Note: the PDK is modified. The flow below ran on IHP SG13G2 with a modified .lib file, in which the cells' delays, pin capacitances and power were randomly rescaled. The results are therefore not those of the original IHP SG13G2. The other PDK files (.lef, .gds, wire RC) are unchanged.

## config.mk

```make
export PLATFORM = ihp-sg13g2
export DESIGN_NAME = glitch_sequencer
export DESIGN_NICKNAME = d
export VERILOG_FILES = /design/src/rtl/glitch_sequencer_pkg.sv /design/src/rtl/glitch_delay_counter.sv /design/src/rtl/glitch_sequencer.sv
export SDC_FILE = /design/constraint.sdc
export NUM_CORES = 1
export LEC_CHECK = 0
export ABC_CLOCK_PERIOD_IN_PS = 1700
export BUFFER_PORTS_ARGS = -buffer_cell sg13g2_buf_2
export CAP_MARGIN = 0
export CORE_MARGIN = 18
export CORE_UTILIZATION = 45
export CTS_CLUSTER_SIZE = 7
export DETAILED_ROUTE_END_ITERATION = 6
export LIB_FILES = /design/modified/sg13g2_stdcell_typ_1p20V_25C.lib
export PLACE_DENSITY = 0.77
export SLEW_MARGIN = 0
export SYNTH_ARGS = -nofsm -noshare
export SYNTH_HDL_FRONTEND = slang
export SYNTH_HIERARCHICAL = 1
export SYNTH_SLANG_ARGS = --single-unit
```

## constraint.sdc

```tcl
create_clock -name clk -period 1.7 [get_ports clk]
set_input_delay 0 -clock clk [delete_from_list [all_inputs] [get_ports clk]]
set_output_delay 0 -clock clk [all_outputs]
set_load 0.03 [all_outputs]
```

## src/rtl/glitch_sequencer_pkg.sv

```systemverilog
// Shared definitions for the glitch sequencer and its program ROM: opcodes,
// bus/ack encodings, instruction field layout and FSM states.
package glitch_sequencer_pkg;

    localparam int unsigned INSTR_W  = 12;
    localparam int unsigned DATA_W   = 8;
    localparam int unsigned PT_W     = 8;
    localparam int unsigned DNUM_W   = 8;
    localparam int unsigned DLY_W    = 32;
    localparam int unsigned PT_EXT_W = PT_W + 1;

    localparam int unsigned OP_MSB   = 11;
    localparam int unsigned OP_LSB   = 10;
    localparam int unsigned BUS_BIT  = 9;
    localparam int unsigned DATA_MSB = 8;
    localparam int unsigned DATA_LSB = 1;
    localparam int unsigned ACK_BIT  = 0;

    typedef enum logic [1:0] {
        OP_I2C_CHK = 2'b00,
        OP_DAC_UP  = 2'b01,
        OP_DELAY   = 2'b10,
        OP_RSVD    = 2'b11
    } op_e;

    localparam logic PRIV_BUS = 1'b0;
    localparam logic MAIN_BUS = 1'b1;
    localparam logic ACK      = 1'b0;
    localparam logic NAK      = 1'b1;

    // Field order mirrors the ROM word layout, MSB first.
    typedef struct packed {
        op_e               op;
        logic              bus;
        logic [DATA_W-1:0] data;
        logic              ack;
    } instr_t;

    typedef enum logic [2:0] {
        ST_IDLE     = 3'd0,
        ST_FETCH    = 3'd1,
        ST_LOAD     = 3'd2,
        ST_DELAY    = 3'd3,
        ST_WAIT_I2C = 3'd4,
        ST_DONE     = 3'd5,
        ST_FAULT    = 3'd6
    } state_e;

    function automatic instr_t decode_instr(input logic [INSTR_W-1:0] w);
        instr_t d;
        d.op   = op_e'(w[OP_MSB:OP_LSB]);
        d.bus  = w[BUS_BIT];
        d.data = w[DATA_MSB:DATA_LSB];
        d.ack  = w[ACK_BIT];
        return d;
    endfunction

    function automatic logic [INSTR_W-1:0] make_instr(input op_e op, input logic bus,
                                                      input logic [DATA_W-1:0] data,
                                                      input logic ack);
        logic [INSTR_W-1:0] w;
        w                    = '0;
        w[OP_MSB:OP_LSB]     = op;
        w[BUS_BIT]           = bus;
        w[DATA_MSB:DATA_LSB] = data;
        w[ACK_BIT]           = ack;
        return w;
    endfunction

endpackage

```

## src/rtl/glitch_delay_counter.sv

```systemverilog
// 32-bit down-counter for DELAY instructions; saturates at zero, never wraps.
module glitch_delay_counter
    import glitch_sequencer_pkg::*;
(
    input  logic             clk,
    input  logic             rst_n,
    input  logic             load,
    input  logic [DLY_W-1:0] load_val,
    input  logic             enable,
    output logic             zero_c,
    output logic             last_c
);

    logic [DLY_W-1:0] count;

    always_ff @(posedge clk or negedge rst_n) begin
        if (!rst_n) begin
            count <= '0;
        end else if (load) begin
            count <= load_val;
        end else if (enable && (count != '0)) begin
            count <= count - DLY_W'(1);
        end
    end

    assign zero_c = (count == '0);
    // Count of one marks the final cycle of the delay window.
    assign last_c = (count == DLY_W'(1));

endmodule

```

## src/rtl/glitch_sequencer.sv

```systemverilog
// ROM-programmed glitch sequencer: steps DAC codes, timed delays and I2C
// byte checks, rewinding a check run to its first instruction on mismatch.
module glitch_sequencer
    import glitch_sequencer_pkg::*;
#(
    parameter int unsigned prog_len = 14
) (
    input  logic              clk,
    input  logic              rst_n,
    input  logic              start,
    input  logic              abort,
    output logic [PT_W-1:0]   instr_pt,
    input  logic [INSTR_W-1:0] instr,
    output logic [DNUM_W-1:0] delay_num,
    input  logic [DLY_W-1:0]  delay_len,
    input  logic              mon_valid,
    input  logic              mon_bus,
    input  logic [DATA_W-1:0] mon_data,
    input  logic              mon_ack,
    output logic [DATA_W-1:0] dac_data,
    output logic              dac_we,
    output logic              busy,
    output logic              done,
    output logic              fault
);

    localparam logic [PT_EXT_W-1:0] PROG_END = PT_EXT_W'(prog_len);

    state_e            state, state_nxt;
    logic [PT_W-1:0]   instr_pt_nxt;
    logic [DNUM_W-1:0] delay_num_nxt;
    logic [PT_W-1:0]   chk_base, chk_base_nxt;
    logic              in_run, in_run_nxt;
    logic [DATA_W-1:0] dac_data_nxt;
    logic              dac_we_nxt;
    logic              busy_nxt;
    logic              done_nxt;
    logic              fault_nxt;

    instr_t             ins_c;
    logic [PT_EXT_W-1:0] pt_inc_ext_c;
    logic               last_instr_c;
    logic               advance_c;
    logic               cnt_load_c;
    logic               cnt_en_c;
    logic               cnt_zero_c;
    logic               cnt_last_c;
    logic               bus_hit_c;
    logic               byte_ok_c;

    assign ins_c        = decode_instr(instr);
    assign pt_inc_ext_c = {1'b0, instr_pt} + PT_EXT_W'(1);
    assign last_instr_c = (pt_inc_ext_c == PROG_END);
    assign bus_hit_c    = mon_valid && (mon_bus == ins_c.bus);
    assign byte_ok_c    = (mon_data == ins_c.data) && (mon_ack == ins_c.ack);

    glitch_delay_counter u_delay_counter (
        .clk      (clk),
        .rst_n    (rst_n),
        .load     (cnt_load_c),
        .load_val (delay_len),
        .enable   (cnt_en_c),
        .zero_c   (cnt_zero_c),
        .last_c   (cnt_last_c)
    );

    // Next-state and next-output logic.
    always_comb begin
        state_nxt     = state;
        instr_pt_nxt  = instr_pt;
        delay_num_nxt = delay_num;
        chk_base_nxt  = chk_base;
        in_run_nxt    = in_run;
        dac_data_nxt  = dac_data;
        dac_we_nxt    = 1'b0;
        done_nxt      = done;
        fault_nxt     = fault;
        advance_c     = 1'b0;
        cnt_load_c    = 1'b0;
        cnt_en_c      = 1'b0;

        if (abort) begin
            state_nxt = ST_IDLE;
            done_nxt  = 1'b0;
            fault_nxt = 1'b0;
        end else begin
            unique case (state)
                ST_IDLE, ST_DONE, ST_FAULT: begin
                    if (start) begin
                        state_nxt    = ST_FETCH;
                        instr_pt_nxt = '0;
                        in_run_nxt   = 1'b0;
                        done_nxt     = 1'b0;
                        fault_nxt    = 1'b0;
                    end
                end
                ST_FETCH: begin
                    unique case (ins_c.op)
                        OP_DAC_UP: begin
                            dac_data_nxt = ins_c.data;
                            dac_we_nxt   = 1'b1;
                            in_run_nxt   = 1'b0;
                            advance_c    = 1'b1;
                        end
                        OP_DELAY: begin
                            delay_num_nxt = DNUM_W'(ins_c.data);
                            in_run_nxt    = 1'b0;
                            state_nxt     = ST_LOAD;
                        end
                        OP_I2C_CHK: begin
                            // Only the first check of a run sets the rewind point.
                            if (!in_run) begin
                                chk_base_nxt = instr_pt;
                            end
                            in_run_nxt = 1'b1;
                            state_nxt  = ST_WAIT_I2C;
                        end
                        OP_RSVD: begin
                            state_nxt = ST_FAULT;
                            fault_nxt = 1'b1;
                        end
                    endcase
                end
                ST_LOAD: begin
                    cnt_load_c = 1'b1;
                    if (delay_len == '0) begin
                        advance_c = 1'b1;
                    end else begin
                        state_nxt = ST_DELAY;
                    end
                end
                ST_DELAY: begin
                    cnt_en_c = 1'b1;
                    if (cnt_last_c || cnt_zero_c) begin
                        advance_c = 1'b1;
                    end
                end
                ST_WAIT_I2C: begin
                    if (bus_hit_c) begin
                        if (byte_ok_c) begin
                            advance_c = 1'b1;
                        end else begin
                            instr_pt_nxt = chk_base;
                            state_nxt    = ST_FETCH;
                        end
                    end
                end
                default: begin
                    state_nxt = ST_IDLE;
                end
            endcase

            if (advance_c) begin
                if (last_instr_c) begin
                    state_nxt = ST_DONE;
                    done_nxt  = 1'b1;
                end else begin
                    instr_pt_nxt = pt_inc_ext_c[PT_W-1:0];
                    state_nxt    = ST_FETCH;
                end
            end
        end

        busy_nxt = (state_nxt == ST_FETCH) || (state_nxt == ST_LOAD) ||
                   (state_nxt == ST_DELAY) || (state_nxt == ST_WAIT_I2C);
    end

    // State and registered outputs.
    always_ff @(posedge clk or negedge rst_n) begin
        if (!rst_n) begin
            state     <= ST_IDLE;
            instr_pt  <= '0;
            delay_num <= '0;
            chk_base  <= '0;
            in_run    <= 1'b0;
            dac_data  <= '0;
            dac_we    <= 1'b0;
            busy      <= 1'b0;
            done      <= 1'b0;
            fault     <= 1'b0;
        end else begin
            state     <= state_nxt;
            instr_pt  <= instr_pt_nxt;
            delay_num <= delay_num_nxt;
            chk_base  <= chk_base_nxt;
            in_run    <= in_run_nxt;
            dac_data  <= dac_data_nxt;
            dac_we    <= dac_we_nxt;
            busy      <= busy_nxt;
            done      <= done_nxt;
            fault     <= fault_nxt;
        end
    end

endmodule

```

## ihp-sg13g2_excerpts/config.mk

```make
# From ihp-sg13g2/config.mk (excerpt)
# The design's config.mk overrides what is set with ?=.
export DONT_USE_CELLS += \
sg13g2_lgcp_1 \
sg13g2_sighold \
sg13g2_slgcp_1 \
sg13g2_dfrbp_2
export IO_PLACER_V ?= Metal2
export IO_PLACER_H ?= Metal3
export MIN_ROUTING_LAYER    ?= Metal2
export MAX_ROUTING_LAYER    ?= Metal5
```

## ihp-sg13g2_excerpts/tech.lef

```lef
# From ihp-sg13g2/lef/sg13g2_tech.lef (excerpt)
LAYER Metal2
  TYPE ROUTING ;
  DIRECTION VERTICAL ;
  PITCH 0.48 ;
  WIDTH 0.20 ;
END Metal2
LAYER Metal3
  TYPE ROUTING ;
  DIRECTION HORIZONTAL ;
  PITCH 0.42 ;
  WIDTH 0.20 ;
END Metal3
LAYER Metal4
  TYPE ROUTING ;
  DIRECTION VERTICAL ;
  PITCH 0.48 ;
  WIDTH 0.20 ;
END Metal4
LAYER Metal5
  TYPE ROUTING ;
  DIRECTION HORIZONTAL ;
  PITCH 0.42 ;
  WIDTH 0.20 ;
END Metal5
# From ihp-sg13g2/lef/sg13g2_stdcell.lef (excerpt)
SITE CoreSite
  CLASS CORE ;
  SIZE 0.48 BY 3.78 ;
END CoreSite
```

## ihp-sg13g2_excerpts/setRC.tcl

```tcl
# From ihp-sg13g2/setRC.tcl (excerpt)
# kohm/um and pF/um, for estimates until the routed wires are extracted.
set_layer_rc -layer Metal2 -resistance 2.53519E-03 -capacitance 1.69121E-04
set_layer_rc -layer Metal3 -resistance 1.54329E-03 -capacitance 1.82832E-04
set_layer_rc -layer Metal4 -resistance 6.31424E-04 -capacitance 1.66454E-04
set_layer_rc -layer Metal5 -resistance 6.84051E-04 -capacitance 8.57431E-05
set_wire_rc -signal -resistance 2.07259E-03 -capacitance 1.73072E-04
set_wire_rc -clock -resistance 2.48603E-03 -capacitance 1.44812E-04
```

## ihp-sg13g2_excerpts/modified/cells.lib

```liberty
/* Modified .lib (not the original IHP SG13G2 values) */
/* Excerpt of the modified library that the flow read. Cells: for some kinds of gate, the type with
   the most instances after synthesis of the first run. Some cells of the worst setup path after
   synthesis of the first run are included. Delay tables are given for some arcs of that path, cut
   to the rows and columns near its slews and loads. Where several tables fit an arc's edges, the
   slowest sets its delay; tables that set no delay on this path are left out. Further tables are
   examples, with their first few index points only. Everything else is left out. */
/* /design/modified/sg13g2_stdcell_typ_1p20V_25C.lib (modified) */
library (sg13g2_stdcell_typ_1p20V_25C) {
  delay_model : table_lookup;
  capacitive_load_unit (1,pf);
  leakage_power_unit : "1pW";
  time_unit : "1ns";
  voltage_unit : "1V";
  nom_voltage : 1.2;
  power_lut_template (POWER_7x7ds1) {
    variable_1 : input_transition_time;
    variable_2 : total_output_net_capacitance;
  }
  lu_table_template (TIMING_DELAY_7x7ds1) {
    variable_1 : input_net_transition;
    variable_2 : total_output_net_capacitance;
  }
  power_lut_template (passive_POWER_7x1ds1) {
    variable_1 : input_transition_time;
  }
  cell (sg13g2_a21o_1) {
    area : 12.7008;
    pin (X) {
      direction : "output";
      function : "((A1*A2)+B1)";
      max_capacitance : 0.3;
      timing () {
        related_pin : "A2";
        timing_sense : positive_unate;
        timing_type : combinational;
        when : "!B1";
        cell_fall (TIMING_DELAY_7x7ds1) {
          index_1 ("0.0186, 0.0966");
          index_2 ("0.001, 0.0234, 0.039");
          values ( \
            "0.109603, 0.179886, 0.219322", \
            "0.143666, 0.214667, 0.254035" \
          );
        }
      }
    }
    pin (A1) {
      direction : "input";
      capacitance : 0.00288063;
    }
    pin (A2) {
      direction : "input";
      capacitance : 0.00297578;
    }
    pin (B1) {
      direction : "input";
      capacitance : 0.00278953;
    }
  }
  cell (sg13g2_a21oi_1) {
    area : 9.072;
    cell_leakage_power : 51.5147;
    pin (Y) {
      direction : "output";
      function : "!((A1*A2)+B1)";
      max_capacitance : 0.3;
    }
    pin (A1) {
      direction : "input";
      capacitance : 0.00319476;
    }
    pin (A2) {
      direction : "input";
      capacitance : 0.00323246;
    }
    pin (B1) {
      direction : "input";
      capacitance : 0.00305099;
    }
  }
  cell (sg13g2_and2_1) {
    area : 9.072;
    cell_leakage_power : 111.464;
    pin (X) {
      direction : "output";
      function : "(A*B)";
      max_capacitance : 0.3;
      timing () {
        related_pin : "A";
        timing_sense : positive_unate;
        timing_type : combinational;
        cell_rise (TIMING_DELAY_7x7ds1) {
          index_1 ("0.0966, 0.174");
          index_2 ("0.001, 0.0234");
          values ( \
            "0.0945477, 0.161515", \
            "0.114827, 0.182587" \
          );
        }
      }
    }
    pin (A) {
      direction : "input";
      capacitance : 0.00233916;
    }
    pin (B) {
      direction : "input";
      capacitance : 0.00233323;
    }
  }
  cell (sg13g2_buf_1) {
    area : 7.2576;
    cell_leakage_power : 43.0236;
    pin (X) {
      direction : "output";
      function : "A";
      max_capacitance : 0.3;
    }
    pin (A) {
      direction : "input";
      capacitance : 0.00169754;
    }
  }
  cell (sg13g2_buf_8) {
    area : 23.5872;
    pin (X) {
      direction : "output";
      function : "A";
      max_capacitance : 2.4;
      timing () {
        related_pin : "A";
        timing_sense : positive_unate;
        timing_type : combinational;
        cell_rise (TIMING_DELAY_7x7ds1) {
          index_1 ("0.0186, 0.0966");
          index_2 ("0.001, 0.1872");
          values ( \
            "0.0564291, 0.129998", \
            "0.0946153, 0.169372" \
          );
        }
      }
    }
    pin (A) {
      direction : "input";
      capacitance : 0.00642433;
    }
  }
  cell (sg13g2_dfrbpq_1) {
    area : 48.9888;
    cell_leakage_power : 234.837;
    pin (Q) {
      direction : "output";
      function : "IQ";
      max_capacitance : 0.3;
      timing () {
        related_pin : "CLK";
        timing_sense : non_unate;
        timing_type : rising_edge;
        cell_fall (TIMING_DELAY_7x7ds1) {
          index_1 ("0.0186, 0.0966, 0.174");
          index_2 ("0.001, 0.0234");
          values ( \
            "0.178971, 0.242577", \
            "0.222597, 0.286349", \
            "0.251925, 0.315644" \
          );
        }
      }
    }
    pin (CLK) {
      direction : "input";
      capacitance : 0.00304665;
      internal_power () {
        rise_power (passive_POWER_7x1ds1) {
          index_1 ("0.0186, 0.0966, 0.174");
          values ( \
            "0.0100526, 0.00970106, 0.00972508" \
          );
        }
      }
    }
    pin (D) {
      direction : "input";
      capacitance : 0.00156158;
    }
    pin (RESET_B) {
      direction : "input";
      capacitance : 0.00559533;
    }
    ff (IQ,IQN) {
      clear : "RESET_B'";
      clocked_on : "CLK";
      next_state : "D";
    }
  }
  cell (sg13g2_inv_1) {
    area : 5.4432;
    cell_leakage_power : 27.7214;
    pin (Y) {
      direction : "output";
      function : "!(A)";
      max_capacitance : 0.3;
    }
    pin (A) {
      direction : "input";
      capacitance : 0.00298215;
    }
  }
  cell (sg13g2_inv_2) {
    area : 7.2576;
    pin (Y) {
      direction : "output";
      function : "!(A)";
      max_capacitance : 0.6;
      timing () {
        related_pin : "A";
        timing_sense : negative_unate;
        timing_type : combinational;
        cell_rise (TIMING_DELAY_7x7ds1) {
          index_1 ("0.0966, 0.174, 0.3294");
          index_2 ("0.001, 0.0468");
          values ( \
            "0.0397229, 0.149525", \
            "0.0487653, 0.188924", \
            "0.0595597, 0.250263" \
          );
        }
      }
    }
    pin (A) {
      direction : "input";
      capacitance : 0.00590188;
    }
  }
  cell (sg13g2_mux2_1) {
    area : 18.144;
    cell_leakage_power : 199.535;
    pin (X) {
      direction : "output";
      function : "(!S*A0)+(S*A1)";
      max_capacitance : 0.3;
      timing () {
        related_pin : "A0";
        timing_sense : positive_unate;
        timing_type : combinational;
        cell_rise (TIMING_DELAY_7x7ds1) {
          index_1 ("0.0186, 0.0966");
          index_2 ("0.001, 0.0234, 0.039");
          values ( \
            "0.0692086, 0.131073, 0.169959", \
            "0.100319, 0.162475, 0.201445" \
          );
        }
      }
      internal_power () {
        related_pin : "S";
        rise_power (POWER_7x7ds1) {
          index_1 ("0.0186, 0.0966, 0.174");
          index_2 ("0.001, 0.0234");
          values ( \
            "0.00816909, 0.00851163", \
            "0.00808689, 0.00841206", \
            "0.00805881, 0.00832026" \
          );
        }
      }
    }
    pin (A0) {
      direction : "input";
      capacitance : 0.00291958;
    }
    pin (A1) {
      direction : "input";
      capacitance : 0.00302884;
    }
    pin (S) {
      direction : "input";
      capacitance : 0.00530283;
    }
  }
  cell (sg13g2_nand2_1) {
    area : 7.2576;
    cell_leakage_power : 52.8096;
    pin (Y) {
      direction : "output";
      function : "!(A*B)";
      max_capacitance : 0.3;
    }
    pin (A) {
      direction : "input";
      capacitance : 0.00265506;
    }
    pin (B) {
      direction : "input";
      capacitance : 0.00273987;
    }
  }
  cell (sg13g2_nand3b_1) {
    area : 12.7008;
    pin (Y) {
      direction : "output";
      function : "!(!A_N*B*C)";
      max_capacitance : 0.3;
      timing () {
        related_pin : "A_N";
        timing_sense : positive_unate;
        timing_type : combinational;
        cell_rise (TIMING_DELAY_7x7ds1) {
          index_1 ("0.0966, 0.174, 0.3294");
          index_2 ("0.001, 0.0234");
          values ( \
            "0.103366, 0.179679", \
            "0.128212, 0.205042", \
            "0.163573, 0.24224" \
          );
        }
      }
    }
    pin (A_N) {
      direction : "input";
      capacitance : 0.00204476;
    }
    pin (B) {
      direction : "input";
      capacitance : 0.00273524;
    }
    pin (C) {
      direction : "input";
      capacitance : 0.00275065;
    }
  }
  cell (sg13g2_nor2_1) {
    area : 7.2576;
    cell_leakage_power : 67.9973;
    pin (Y) {
      direction : "output";
      function : "!(A+B)";
      max_capacitance : 0.3;
    }
    pin (A) {
      direction : "input";
      capacitance : 0.00337515;
    }
    pin (B) {
      direction : "input";
      capacitance : 0.00324016;
    }
  }
  cell (sg13g2_nor3_1) {
    area : 9.072;
    pin (Y) {
      direction : "output";
      function : "!(A+B+C)";
      max_capacitance : 0.3;
      timing () {
        related_pin : "C";
        timing_sense : negative_unate;
        timing_type : combinational;
        cell_rise (TIMING_DELAY_7x7ds1) {
          index_1 ("0.0186, 0.0966");
          index_2 ("0.001, 0.0234");
          values ( \
            "0.0395784, 0.18425", \
            "0.0575482, 0.20543" \
          );
        }
      }
    }
    pin (A) {
      direction : "input";
      capacitance : 0.00334219;
    }
    pin (B) {
      direction : "input";
      capacitance : 0.00335471;
    }
    pin (C) {
      direction : "input";
      capacitance : 0.00321762;
    }
  }
  cell (sg13g2_o21ai_1) {
    area : 9.072;
    cell_leakage_power : 63.32;
    pin (Y) {
      direction : "output";
      function : "!((A1+A2)*B1)";
      max_capacitance : 0.3;
      timing () {
        related_pin : "A1";
        timing_sense : negative_unate;
        timing_type : combinational;
        cell_rise (TIMING_DELAY_7x7ds1) {
          index_1 ("0.0186, 0.0966");
          index_2 ("0.001, 0.0234, 0.039");
          values ( \
            "0.0561469, 0.187847, 0.278027", \
            "0.0800926, 0.215067, 0.305484" \
          );
        }
      }
      internal_power () {
        related_pin : "B1";
        rise_power (POWER_7x7ds1) {
          index_1 ("0.0186, 0.0966, 0.174");
          index_2 ("0.001, 0.0234");
          values ( \
            "0.00165709, 0.00215961", \
            "0.00150703, 0.00192866", \
            "0.00165211, 0.00178712" \
          );
        }
      }
    }
    pin (A1) {
      direction : "input";
      capacitance : 0.00296696;
    }
    pin (A2) {
      direction : "input";
      capacitance : 0.00293973;
    }
    pin (B1) {
      direction : "input";
      capacitance : 0.00282447;
    }
  }
  cell (sg13g2_or4_1) {
    area : 14.5152;
    cell_leakage_power : 65.7778;
    pin (X) {
      direction : "output";
      function : "(A+B+C+D)";
      max_capacitance : 0.3;
      timing () {
        related_pin : "A";
        timing_sense : positive_unate;
        timing_type : combinational;
        cell_rise (TIMING_DELAY_7x7ds1) {
          index_1 ("0.0186, 0.0966, 0.174");
          index_2 ("0.001, 0.0234, 0.039");
          values ( \
            "0.049987, 0.101521, 0.134218", \
            "0.0818662, 0.133287, 0.165995", \
            "0.103895, 0.15623, 0.188819" \
          );
        }
      }
    }
    pin (A) {
      direction : "input";
      capacitance : 0.00219967;
    }
    pin (B) {
      direction : "input";
      capacitance : 0.00212258;
    }
    pin (C) {
      direction : "input";
      capacitance : 0.00209473;
    }
    pin (D) {
      direction : "input";
      capacitance : 0.00202495;
    }
  }
  cell (sg13g2_xor2_1) {
    area : 14.5152;
    cell_leakage_power : 118.283;
    pin (X) {
      direction : "output";
      function : "(A^B)";
      max_capacitance : 0.3;
      timing () {
        related_pin : "A";
        timing_sense : non_unate;
        timing_type : combinational;
        cell_rise (TIMING_DELAY_7x7ds1) {
          index_1 ("0.0186, 0.0966, 0.174");
          index_2 ("0.001, 0.0234");
          values ( \
            "0.0516791, 0.167787", \
            "0.0768588, 0.196915", \
            "0.092268, 0.221434" \
          );
        }
      }
    }
    pin (A) {
      direction : "input";
      capacitance : 0.00517074;
    }
    pin (B) {
      direction : "input";
      capacitance : 0.00462205;
    }
  }
}
```

# results with the modified .lib
# The excerpt's cells in the synthesized netlist of the first run
# synth_cells_by_type
lib_cell	n	area_um2
dfrbpq_1	72	3527.2
nand2_1	47	341.1
o21ai_1	41	372.0
nor2_1	35	254.0
mux2_1	30	544.3
a21oi_1	25	226.8
inv_1	24	130.6
nor3_1	19	172.4
buf_1	18	130.6
buf_8	11	259.5
xor2_1	11	159.7
and2_1	11	99.8
or4_1	10	145.2
nand3b_1	10	127.0
a21o_1	6	76.2
inv_2	1	7.3
other types (23)	154	1735.7
total	525	8309.3

# Worst setup path after synthesis of the first run, arc by arc
# Ideal clock, no wire load.
# synth_path_start
path_type	register -> register
launch_clk_at_ns	0.0000
# synth_arcs
lib_cell	arc	edge_in_out	in_slew_ns	fanout	output_load_pF	arc_delay_ns	t_out_ns
dfrbpq_1	CLK -> Q	rise -> fall	0.0000	5	0.0179	0.2164	0.2164
nor4_2	A -> Y	fall -> rise	0.0729	4	0.0133	0.1460	0.3624
and2_1	A -> X	rise -> rise	0.1255	1	0.0065	0.1187	0.4812
buf_8	A -> X	rise -> rise	0.0415	10	0.0276	0.0782	0.5594
nand3_1	B -> Y	rise -> fall	0.0285	6	0.0196	0.1988	0.7581
inv_2	A -> Y	fall -> rise	0.2144	4	0.0125	0.0901	0.8482
nor3_1	C -> Y	rise -> fall	0.0756	1	0.0031	0.0341	0.8823
nor3_1	C -> Y	fall -> rise	0.0254	3	0.0085	0.0896	0.9720
nand3b_1	A_N -> Y	rise -> rise	0.1068	1	0.0065	0.1255	1.0975
buf_8	A -> X	rise -> rise	0.0694	5	0.0205	0.0891	1.1866
nand2_2	A -> Y	rise -> fall	0.0264	6	0.0217	0.0892	1.2758
a21o_1	A2 -> X	fall -> fall	0.0932	1	0.0031	0.1488	1.4245
a22oi_1	B1 -> Y	fall -> rise	0.0309	1	0.0016	0.0710	1.4955
# synth_capture
arrival_ns	1.4955
required_time_ns	1.5422
path_slack_ns	0.0467

# results with the modified .lib
==> run metrics, run 1 <==
minimum clock period=1.65 ns; clk root buf=buf_4; Worst Hold Class=input port to register; starting density of the core=46.4%; Final setup viols=0; Tot GR Track Use=9.37%; smallest hold slack=0.0439 ns; top cells by area, synth=dfrbpq_1, mux2_1, o21ai_1; Num CTS Buffers=17; clock buffer depth=2; Avg WL per Cell=27.7 µm; Period Utilization, post-route=97.3%; # nets final=798; relative slew slack=87.6%; H-Tree Depth=4; Well-Tap Cells=0; Critical Path End Type=register; fraction of layout cells with a size suffix above 1=20.4%; Peak Freq=605 MHz; path type of the worst setup path=register to register; worst path required time=1.86 ns; GP Congestion=0.501; hpwl dp=14.9 mm; # DRC=0; Final Max Tran Viols=0; clock sink count=72; first-pass GRT wire length=31.6 mm; n_diodes=0; final wirelength=20.6 mm; core region area=17900 µm²; filler cell count=946; CTS tree=built; total of max-cap violations=0; status=finished with violations; routed wl Metal4=1.89 mm; Yosys Warn Count=4; Gate Count Post-Synth=525; crit path max fanout=8; Skew-Pair Late Insertion Delay=0.30 ns; Die Height=172 µm; vias in the first global route=4729; Vias=4899; Yosys reg bits=72; Top Layer Used=Metal5; Netlist cell types=39; Layout area overhead=27.0%; failing checks=fanout limit; FP Rows=35; Final Hold Fails=0; Cell Area, Synth=8310 µm²; Post-DRT Antenna Nets=0; number of I/O port buffers=86; die area=29500 µm²; VDD IR-drop max=18.8 mV; ys flop type=dfrbpq_1; GRT overflow=0; total iterations of the first detailed-routing run=4; DR WL Metal3=7.80 mm; DR iter-0 viols=350; CP Launch Type=register; CTS clk-pin slew, worst paths=0.03 ns; PD cells=586 nW/µm²; area share of the largest cell type after synthesis=42.4%; Avg Cell Area, Syn=15.8 µm²; I/O pin cnt=87; initial antenna violation count=0; largest net degree at the start of global routing=17; Metal2 WL=10.9 mm; Setup Skew=0.00397 ns; Synth Net Count=584; max-fanout violation count=1; die width=172 µm; Pleak=219 nW; Fin Setup TNS=0 ns; RSZ-0062 raised after global routing=true; vias per std cell=6.58; CP arrival=1.81 ns; post-layout util=58.9%; sequential area share after synthesis=42.4%; worst slew pin tran=0.311 ns; post-synth top area cell=dfrbpq_1
==> metal layers <==
layer	track usage (%)	vias to the layer above
Metal5	0	-
Metal3	12.9	269
Metal4	1.24	2
Metal2	24.9	2273
Metal1	-	2355
==> where the power goes <==
group / switching (mW) / internal [mW] / total [mW]
registers: 0.329 / 2.92 / 3.25
clock network: 0.472 / 0.523 / 0.996
logic: 1.21 / 0.732 / 1.94
==> cell usage in the layout, fill, tap and decap left out, types with 2 or more instances in the layout <==
cell	count
nand2b_1	9
or4_1	10
or2_1	6
inv_1	32
o21ai_1	41
buf_1	90
and3_1	3
a221oi_1	2
dfrbpq_2	14
buf_4	3
and2_1	9
and2_2	2
dlygate4sd3_1	44
xor2_1	11
nand2_1	47
nand2_2	2
xnor2_1	3
or4_2	3
a22oi_1	17
nor3_2	3
a21o_1	6
nor3_1	17
dfrbpq_1	58
mux2_1	30
buf_2	96
nor2b_1	18
a21oi_1	24
nor2_1	35
nand4_1	18
nand3_1	33
buf_8	16
nand3b_1	10
nor4_1	16
or3_1	3
nor4_2	7
==> state kept, by name (all words and copies together), names as in the netlist <==
signal	count
chk_base	8
fault	1
u_delay_counter/count	32
delay_num	8
dac_we	1
busy	1
dac_data	8
in_run	1
done	1
instr_pt	8
state	3
==> worst paths after layout <==
path | start | cells after the start | end | slack, ns
worst min register to register | chk_base[2] | 2 | chk_base[2] | 0.33
worst min-delay path | start | 4 | state[1] | 0.04
worst max-delay path | u_delay_counter/count[21] | 11 | instr_pt[3] | 0.05
worst max register to register | u_delay_counter/count[21] | 11 | instr_pt[3] | 0.05
min in group asynchronous | rst_n | 2 | state[2] | 0.10
max in group asynchronous | rst_n | 4 | chk_base[7] | 1.12
==> cell usage after synthesis, types with 7 or more instances <==
master and count:
nor2b_1 18, nor3_1 19, and2_1 11, xor2_1 11, nand3_1 33, nor4_2 7, nand3b_1 10, a22oi_1 17
nor2_1 35, or4_1 10, a21oi_1 25, dfrbpq_1 72, mux2_1 30, nand4_1 18, o21ai_1 41, nor4_1 16
nand2b_1 9, inv_1 24, buf_1 18, buf_8 11, nand2_1 47
==> layout make-up <==
cell class	count	area [µm²]	area share, %
clock buffers	17	392	3.71
clock inverters	8	43.5	0.413
inverters	26	156	1.48
multi-input cells	390	4140	39.2
flip-flops and latches	72	3550	33.7
repair buffers	232	2270	21.5
==> worst max-delay path, stage by stage, from the launching register on <==
cell and delay (ns):
dfrbpq_2 0.23, nor4_2 0.14, and3_1 0.16, nand3_1 0.14
nor2_1 0.07, nor3_1 0.03, nor3_1 0.08, nand3b_1 0.20
buf_4 0.17, nand3_1 0.09, a21o_1 0.14, nand4_1 0.04
==> what timing repair did <==
action,CTS,global route
pin swaps,0,16
endpoints found under the setup margin,5,48
gates resized for setup,1,21
gates cloned,0,0
hold endpoints to repair,52,0
setup buffers,0,26
hold buffers,44,0
==> through the flow <==
| stage | setup slack (ns) | std cells | power [mW] | cell area, µm² |
|---|---|---|---|---|
| 6_report | 0.0462 | 745 | 6.18 | 10600 |
| 4_1_cts | 0.0143 | 720 | 6.07 | 10300 |
| 3_3_place_gp | 0.0642 | 651 | 4.91 | 9150 |
| 3_5_place_dp | -0.0176 | 651 | 5.01 | 9150 |
| 5_1_grt | -0.0783 | 745 | 6.52 | 10600 |
| 2_1_floorplan | 0.0467 | 525 | 4.48 | 8310 |
==> logic make-up after synthesis <==
logic type / after synthesis / share of synthesized area [%]
buffers and inverters: 63 / 8.08
XOR/XNOR: 14 / 2.45
AND/OR/NAND/NOR: 255 / 29.8
AO/OA/AOI/OAI: 91 / 10.7
multiplexers: 30 / 6.55
flip-flops: 72 / 42.4
(Power assumes the default switching activity.)
==> inputs of run 2 (changes only) <==
Settings changed: PLACE_DENSITY 0.77 to 0.78, SYNTH_HIERARCHICAL 1 to not set.
# results with the modified .lib
==> run 2 against run 1 <==
The flow still finishes with violations (fanout limit). Cell count decreased by 16%. Non-clock buffer count down 52. Total power shrank 9.5%. Largest power group unchanged. Highest routed layer unchanged.
==> run metrics, run 2 <==
Worst Path Buf+Inv=2 (+1); # nets final=682 (-15%); # DRC=0 (unchanged); RSZ-0062 raised after global routing=false; VDD IR-drop max=7.46 mV (-60%); final wirelength=16.5 mm (-20%); initial antenna violation count=0 (unchanged); max-fanout violation count=1 (unchanged); total iterations of the first detailed-routing run=4 (unchanged); Yosys Warn Count=1 (-3); minimum clock period=1.61 ns (-0.0413 ns); status=finished with violations; CTS clk-pin slew, worst paths=0.03 ns (about the same); failing checks=fanout limit; Tot GR Track Use=8.15% (-1.2 points); CP arrival=1.78 ns (-0.03 ns); die width=166 µm (-3.2%); Avg Cell Area, Syn=16.7 µm² (+5.4%); die area=27700 µm² (-6.3%); Final setup viols=0 (unchanged); hpwl dp=12.2 mm (-19%); Peak Freq=620 MHz (+2.6%); Synth Net Count=518 (-11%); Pleak=212 nW (-3.3%); XOR/XNOR share of the synthesized area=4.74% (+2.3 points); sequential area share after synthesis=46.1% (+3.6 points); clk root buf=buf_4; Layout area overhead=25.7%; post-synthesis mux area share=8.77% (+2.2 points); CP Launch Type=register; GRT overflow=0 (unchanged); top-count cell post-synth=dfrbpq_1; PD cells=581 nW/µm² (-0.83%); n_diodes=0 (unchanged); Gate Count Post-Synth=459 (-13%); fraction of layout cells with a size suffix above 1=19.6% (-0.85 points); Final Hold Fails=0 (unchanged); Cell Area, Synth=7650 µm² (-7.9%); vias in the first global route=4037 (-15%); compound-gate portion of the synthesized area=10.3% (-0.41 points); worst path required time=1.86 ns (about the same); Critical Path End Type=register; ys flop type=dfrbpq_1; first-pass GRT wire length=26.3 mm (-17%); number of I/O port buffers=86 (unchanged); area share of the largest cell type after synthesis=46.1% (+3.6 points); Skew-Pair Late Insertion Delay=0.30 ns (about the same); Worst Hold Class=input port to register; worst slew pin tran=0.385 ns (+0.0742 ns); starting density of the core=45.8% (-0.61 points); critical path's top delay family=simple AND/OR/NAND/NOR gates; combinational family with the most area after synthesis=simple AND/OR/NAND/NOR gates; Largest register FFs=32 (unchanged); simple-gate area share of the yosys netlist=23.7% (-6.1 points); Setup Skew=0.00561 ns (+0.00163 ns); worst-path cell chain=buf_1 -> nand3b_1 -> nor2_1 -> nand4_1 -> buf_2 -> nor3_2 -> nand3b_1 -> a21oi_1 -> a21oi_1; Vias=3972 (-19%); slowest CP cell=dfrbpq_1; Avg WL per Cell=26.3 µm (-5.1%); FP Rows=34 (-2.9%); most frequent cells in the layout=buf_2, dfrbpq_1, dlygate4sd3_1; Final Max Tran Viols=0 (unchanged); crit path max fanout=6 (-2); H-Tree Depth=4 (unchanged); post-synth top area cell=dfrbpq_1; Period Utilization, post-route=94.9% (-2.4 points); Num CTS Buffers=17 (unchanged); Well-Tap Cells=0 (unchanged); largest net degree at the start of global routing=17 (unchanged); I/O pin cnt=87 (unchanged); clock sink count=72 (unchanged); largest reg by FF count=u_delay_counter.count; total of max-cap violations=0 (unchanged); clock buffer depth=2 (unchanged); Fin Setup TNS=0 ns (unchanged); commonest non-fill, non-tap cell in the layout=buf_2; core region area=16700 µm² (-6.6%); post-layout util=57.6% (-1.3 points); Die Height=166 µm (-3.2%); DR iter-0 viols=267 (-24%); CTS tree=built; top post-synthesis cells by count=dfrbpq_1, mux2_1, nand2_1, o21ai_1, nor2_1; GP Congestion=0.554 (+11%); crit-path max cell delay=0.24 ns (about the same); top cells by area, synth=dfrbpq_1, mux2_1, o21ai_1; relative slew slack=84.6% (-3.0 points); Netlist cell types=31 (-21%); path type of the worst setup path=register to register; vias per std cell=6.31 (-4.0%); Post-DRT Antenna Nets=0 (unchanged); Yosys reg bits=72 (unchanged)
[run 2: changes by cell type after synthesis, sizes merged, moves of 7 or more]
cell	delta
nand4	-9
nand3	-14
xnor2	+9
nor2	-8
mux2	+7
or4	-9
o21ai	-7
nand2	-12
[run 2: final timing paths]
path	depth (start not counted)	slack [ns]	start	end
hold / removal	4	0.06	start	in_run
setup reg to reg	9	0.09	state[2]	u_delay_counter.count[31]
hold reg to reg	1	0.34	delay_num[3]	delay_num[3]
setup / recovery	9	0.09	state[2]	u_delay_counter.count[31]
max in group asynchronous	5	0.73	rst_n	delay_num[2]
min in group asynchronous	2	0.34	rst_n	u_delay_counter.count[11]
[run 2: cells by family after synthesis]
group / after synthesis
AOI/OAI and AO/OA: 80
xor gates and xnor gates: 25
buffers and inverters: 55
DFF: 72
muxes: 37
and+or+nand+nor: 190
[run 2: cell type report]
class | instances | area (µm²)
Clock buffer | 17 | 392
Clock inverter | 8 | 43.5
Fill cell | 854 | 7090
Inverter | 20 | 109
Multi-Input combinational cell | 332 | 3670
Sequential cell | 72 | 3530
Timing Repair Buffer | 180 | 1880
[run 2: what timing repair did]
item | CTS | global route
setup buffers | 0 | 1
gates resized for setup | 0 | 6
hold buffers | 45 | 0
hold endpoints to repair | 54 | 0
endpoints found under the setup margin | 0 | 16
[run 2: worst register-to-register path, stage by stage, from the launching register on]
cell and delay [ns]:
dfrbpq_1 0.24, buf_1 0.15, nand3b_1 0.18, nor2_1 0.16
nand4_1 0.17, buf_2 0.15, nor3_2 0.10, nand3b_1 0.13
a21oi_1 0.13, a21oi_1 0.06
[run 2: where the power goes]
group	internal, mW	total [mW]	switching [mW]
clock network	0.523	0.980	0.457
registers	2.90	3.22	0.322
logic	0.570	1.39	0.820
[run 2: metal layers]
layer	GRT usage [%]	up-vias	wire length, µm
Metal2	20.9	1873	8610
Metal1	-	2004	-
Metal5	0	-	17
Metal3	12.7	93	7480
Metal4	0	2	428
[run 2: per-stage QoR]
stage | power (mW) | std cells | instance area, µm² | setup slack (ns) | hold WS [ns]
2_1_floorplan | 4.11 | 459 | 7650 | 0.285 | 0.0992
6_report | 5.59 | 629 | 9630 | 0.0875 | 0.0554
3_3_place_gp | 4.48 | 558 | 8400 | 0.0704 | 0.172
3_5_place_dp | 4.55 | 558 | 8400 | 0.0514 | 0.177
5_1_grt | 5.89 | 629 | 9630 | 0.00438 | 0.0692
4_1_cts | 5.60 | 628 | 9570 | 0.00154 | 0.0355
==> inputs of run 3 (changes only) <==
Settings changed: ABC_AREA set to 1.
# results with the modified .lib
==> run 3 against run 2 <==
The flow still finishes with violations (fanout limit). Maximum frequency is 2.2% higher. Flip-flop and latch count stayed put. Clock power is 1% lower. Clock skew is 0.0024 ns higher. Sequential power hardly changed. Global-route usage is 0.26 points higher. Via count is 14% higher. Die area is 3.7% higher. Critical path depth is 3 higher. Total power is 7.3% higher. Largest cell class unchanged. Largest power group unchanged. Highest routed layer unchanged.
==> run metrics, run 3 <==
status=finished with violations; failing checks=fanout limit; max-fanout violation count=1 (unchanged); Num CTS Buffers=17 (unchanged); worst slew pin tran=0.291 ns (-0.0945 ns); post-synth top area cell=dfrbpq_1; die area=28700 µm² (+3.7%); routed wl Metal4=1.10 mm (+160%); top-count cell post-synth=nor2_1; top cells by area, synth=dfrbpq_1, nor2_1, nor3_1; ys flop type=dfrbpq_1; n_diodes=0 (unchanged); FP Rows=35 (+2.9%); Synth Net Count=648 (+25%); Avg WL per Cell=23.2 µm (-12%); Peak Freq=634 MHz (+2.2%); minimum clock period=1.58 ns (-0.0340 ns); clock sink count=72 (unchanged); final wirelength=17.6 mm (+6.3%); largest reg by FF count=u_delay_counter.count; CTS clk-pin slew, worst paths=0.03 ns (about the same); DR WL Metal3=7.59 mm (+1.4%); initial antenna violation count=0 (unchanged); Yosys reg bits=72 (unchanged); clock buffer depth=2 (unchanged); Setup Skew=0.00799 ns (+0.00238 ns); placed cell count=691 (+24%); Skew-Pair Late Insertion Delay=0.30 ns (about the same); starting density of the core=45.6% (-0.19 points); Critical Path End Type=register; Post-DRT Antenna Nets=0 (unchanged); CP Launch Point=u_delay_counter.count[9]; I/O pin cnt=87 (unchanged); sequential area share after synthesis=44.0% (-2.1 points); CTS tree=built; Cell Count, Final, Fillers Out=757 (+20%); placed inst area=8810 µm² (+4.8%); Netlist cell types=29 (-6.5%); # nets final=810 (+19%); clk root buf=buf_4; Fin Setup TNS=0 ns (unchanged); GRT overflow=0 (unchanged); commonest non-fill, non-tap cell in the layout=nor2_1; R2R cell count=12 (+3); filler cell count=945 (+11%); top post-synthesis cells by count=nor2_1, dfrbpq_1, inv_1, nand2_1, nor3_1; Place WS=0.0783 ns (+0.0269 ns); first-pass GRT wire length=27.9 mm (+6.1%); number of I/O port buffers=86 (unchanged); hpwl dp=13.5 mm (+11%); Pleak=226 nW (+6.6%); Worst Hold Class=input port to register; VDD IR-drop max=7.53 mV (+0.91%); vias per std cell=5.96 (-5.7%); Final setup viols=0 (unchanged); Final Hold Fails=0 (unchanged); H-Tree Depth=4 (unchanged); GP Congestion=0.564 (+1.9%); crit path max fanout=8 (+2); final setup margin=0.122 ns (+0.0340 ns); die width=170 µm (+1.9%); Yosys Warn Count=1 (unchanged); path type of the worst setup path=register to register; relative slew slack=88.4% (+3.8 points); PD cells=604 nW/µm² (+4.0%); Cell Area, Synth=8020 µm² (+4.8%); Critical Path Sink=u_delay_counter.count[4]; Well-Tap Cells=0 (unchanged); Avg Cell Area, Syn=13.6 µm² (-18%); Gate Count Post-Synth=589 (+28%); final non-filler cell area=9930 µm² (+3.2%); worst r2r src=u_delay_counter.count[9]; CP arrival=1.73 ns (-0.05 ns); area share of the largest cell type after synthesis=44.0% (-2.1 points); total iterations of the first detailed-routing run=5 (+1); Setup Fix Bufs, Post-CTS=0 (unchanged); largest net degree at the start of global routing=17 (unchanged); Layout area overhead=23.8%; Period Utilization, post-route=92.8% (-2.0 points); vias in the first global route=4475 (+11%); Die Height=170 µm (+1.9%); Metal2 WL=8.87 mm (+3.0%); Final Max Tran Viols=0 (unchanged); r2r setup slk=0.12 ns (+0.03 ns); Vias=4510 (+14%); # DRC=0 (unchanged); total of max-cap violations=0 (unchanged); core region area=17600 µm² (+5.2%); DR iter-0 viols=240 (-10%); worst path required time=1.85 ns (about the same); fraction of layout cells with a size suffix above 1=17.8% (-1.7 points); most frequent cells in the layout=nor2_1, buf_2, dfrbpq_1; CP Launch Type=register; Tot GR Track Use=8.40% (+0.26 points); Worst R2R End=u_delay_counter.count[4]; Largest register FFs=32 (unchanged); RSZ-0062 raised after global routing=false
[run 3: cell count changes after synthesis, moves of 18 or more]
| cell | change |
|---|---|
| nor2_1 | +112 |
| inv_1 | +38 |
| nor3_1 | +36 |
| mux2_1 | -27 |
| nand2_1 | +18 |
[run 3: cell type report]
| class | instances | area [µm²] | share of cell area (%) |
|---|---|---|---|
| multi-input combinational | 428 | 3840 | 38.7 |
| sequential | 72 | 3530 | 35.5 |
| timing repair buffer | 171 | 1780 | 17.9 |
| clock buffer | 17 | 392 | 3.95 |
| inverter | 61 | 343 | 3.45 |
| clock inverter | 8 | 43.5 | 0.439 |
[run 3: worst max-delay path: stages (launching register included)]
cell and delay (ns):
dfrbpq_1 0.24, inv_1 0.08, nand3_1 0.13, nand2b_2 0.19, nor2b_2 0.06, nand2_2 0.11
nor2_2 0.07, nor2_2 0.05, nor2_2 0.11, buf_2 0.16, buf_1 0.12, nand2_1 0.08
o21ai_1 0.04
[run 3: worst min-delay path by stage]
| stage | from | end | slack, ns | cells after the start |
|---|---|---|---|---|
| final | delay_len[10] | u_delay_counter.count[10] | 0.01 | 4 |
| after CTS | delay_len[10] | u_delay_counter.count[10] | 0.001 | 4 |
| after global placement | delay_len[23] | u_delay_counter.count[23] | 0.18 | 3 |
| after detailed placement | delay_len[1] | u_delay_counter.count[1] | 0.18 | 3 |
| after global routing | delay_len[10] | u_delay_counter.count[10] | 0.009 | 4 |
| after floorplan | delay_len[23] | u_delay_counter.count[23] | 0.1 | 2 |
[run 3: kinds of logic (layout without fill, tap and decap cells)]
family	count (synthesis)	count (layout)	synth area share [%]
AND/OR/NAND/NOR	311	311	31.9
buffers and inverters	89	257	8.28
multiplexers	10	10	2.26
flip-flops	72	72	44.0
AO/OA/AOI/OAI	92	92	10.9
XOR/XNOR	15	15	2.71
[run 3: repair_timing]
item,CTS,global route
endpoints found under the hold margin,53,0
endpoints found under the setup margin,0,12
resized for setup,0,6
hold buffers,41,0
[run 3: power breakdown]
part | switching, mW | internal, mW | total (mW)
clock network | 0.447 | 0.523 | 0.969
logic | 1.22 | 0.562 | 1.78
registers | 0.323 | 2.93 | 3.25
[run 3: through the flow]
stage | hold WS [ns] | power [mW] | util, %
floorplan | 0.0997 | 4.44 | -
global placement | 0.179 | 4.87 | 50.1
detailed placement | 0.178 | 4.96 | 50.1
CTS | 0.00129 | 5.98 | 56.3
global route | 0.00912 | 6.36 | 56.5
finish | 0.0146 | 6.00 | 56.5
[run 3: metal layers]
layer	share of wire, %	global-route usage [%]
Metal5	0.16	0
Metal2	50	21.4
Metal3	43	12.8
Metal4	6.3	0.463
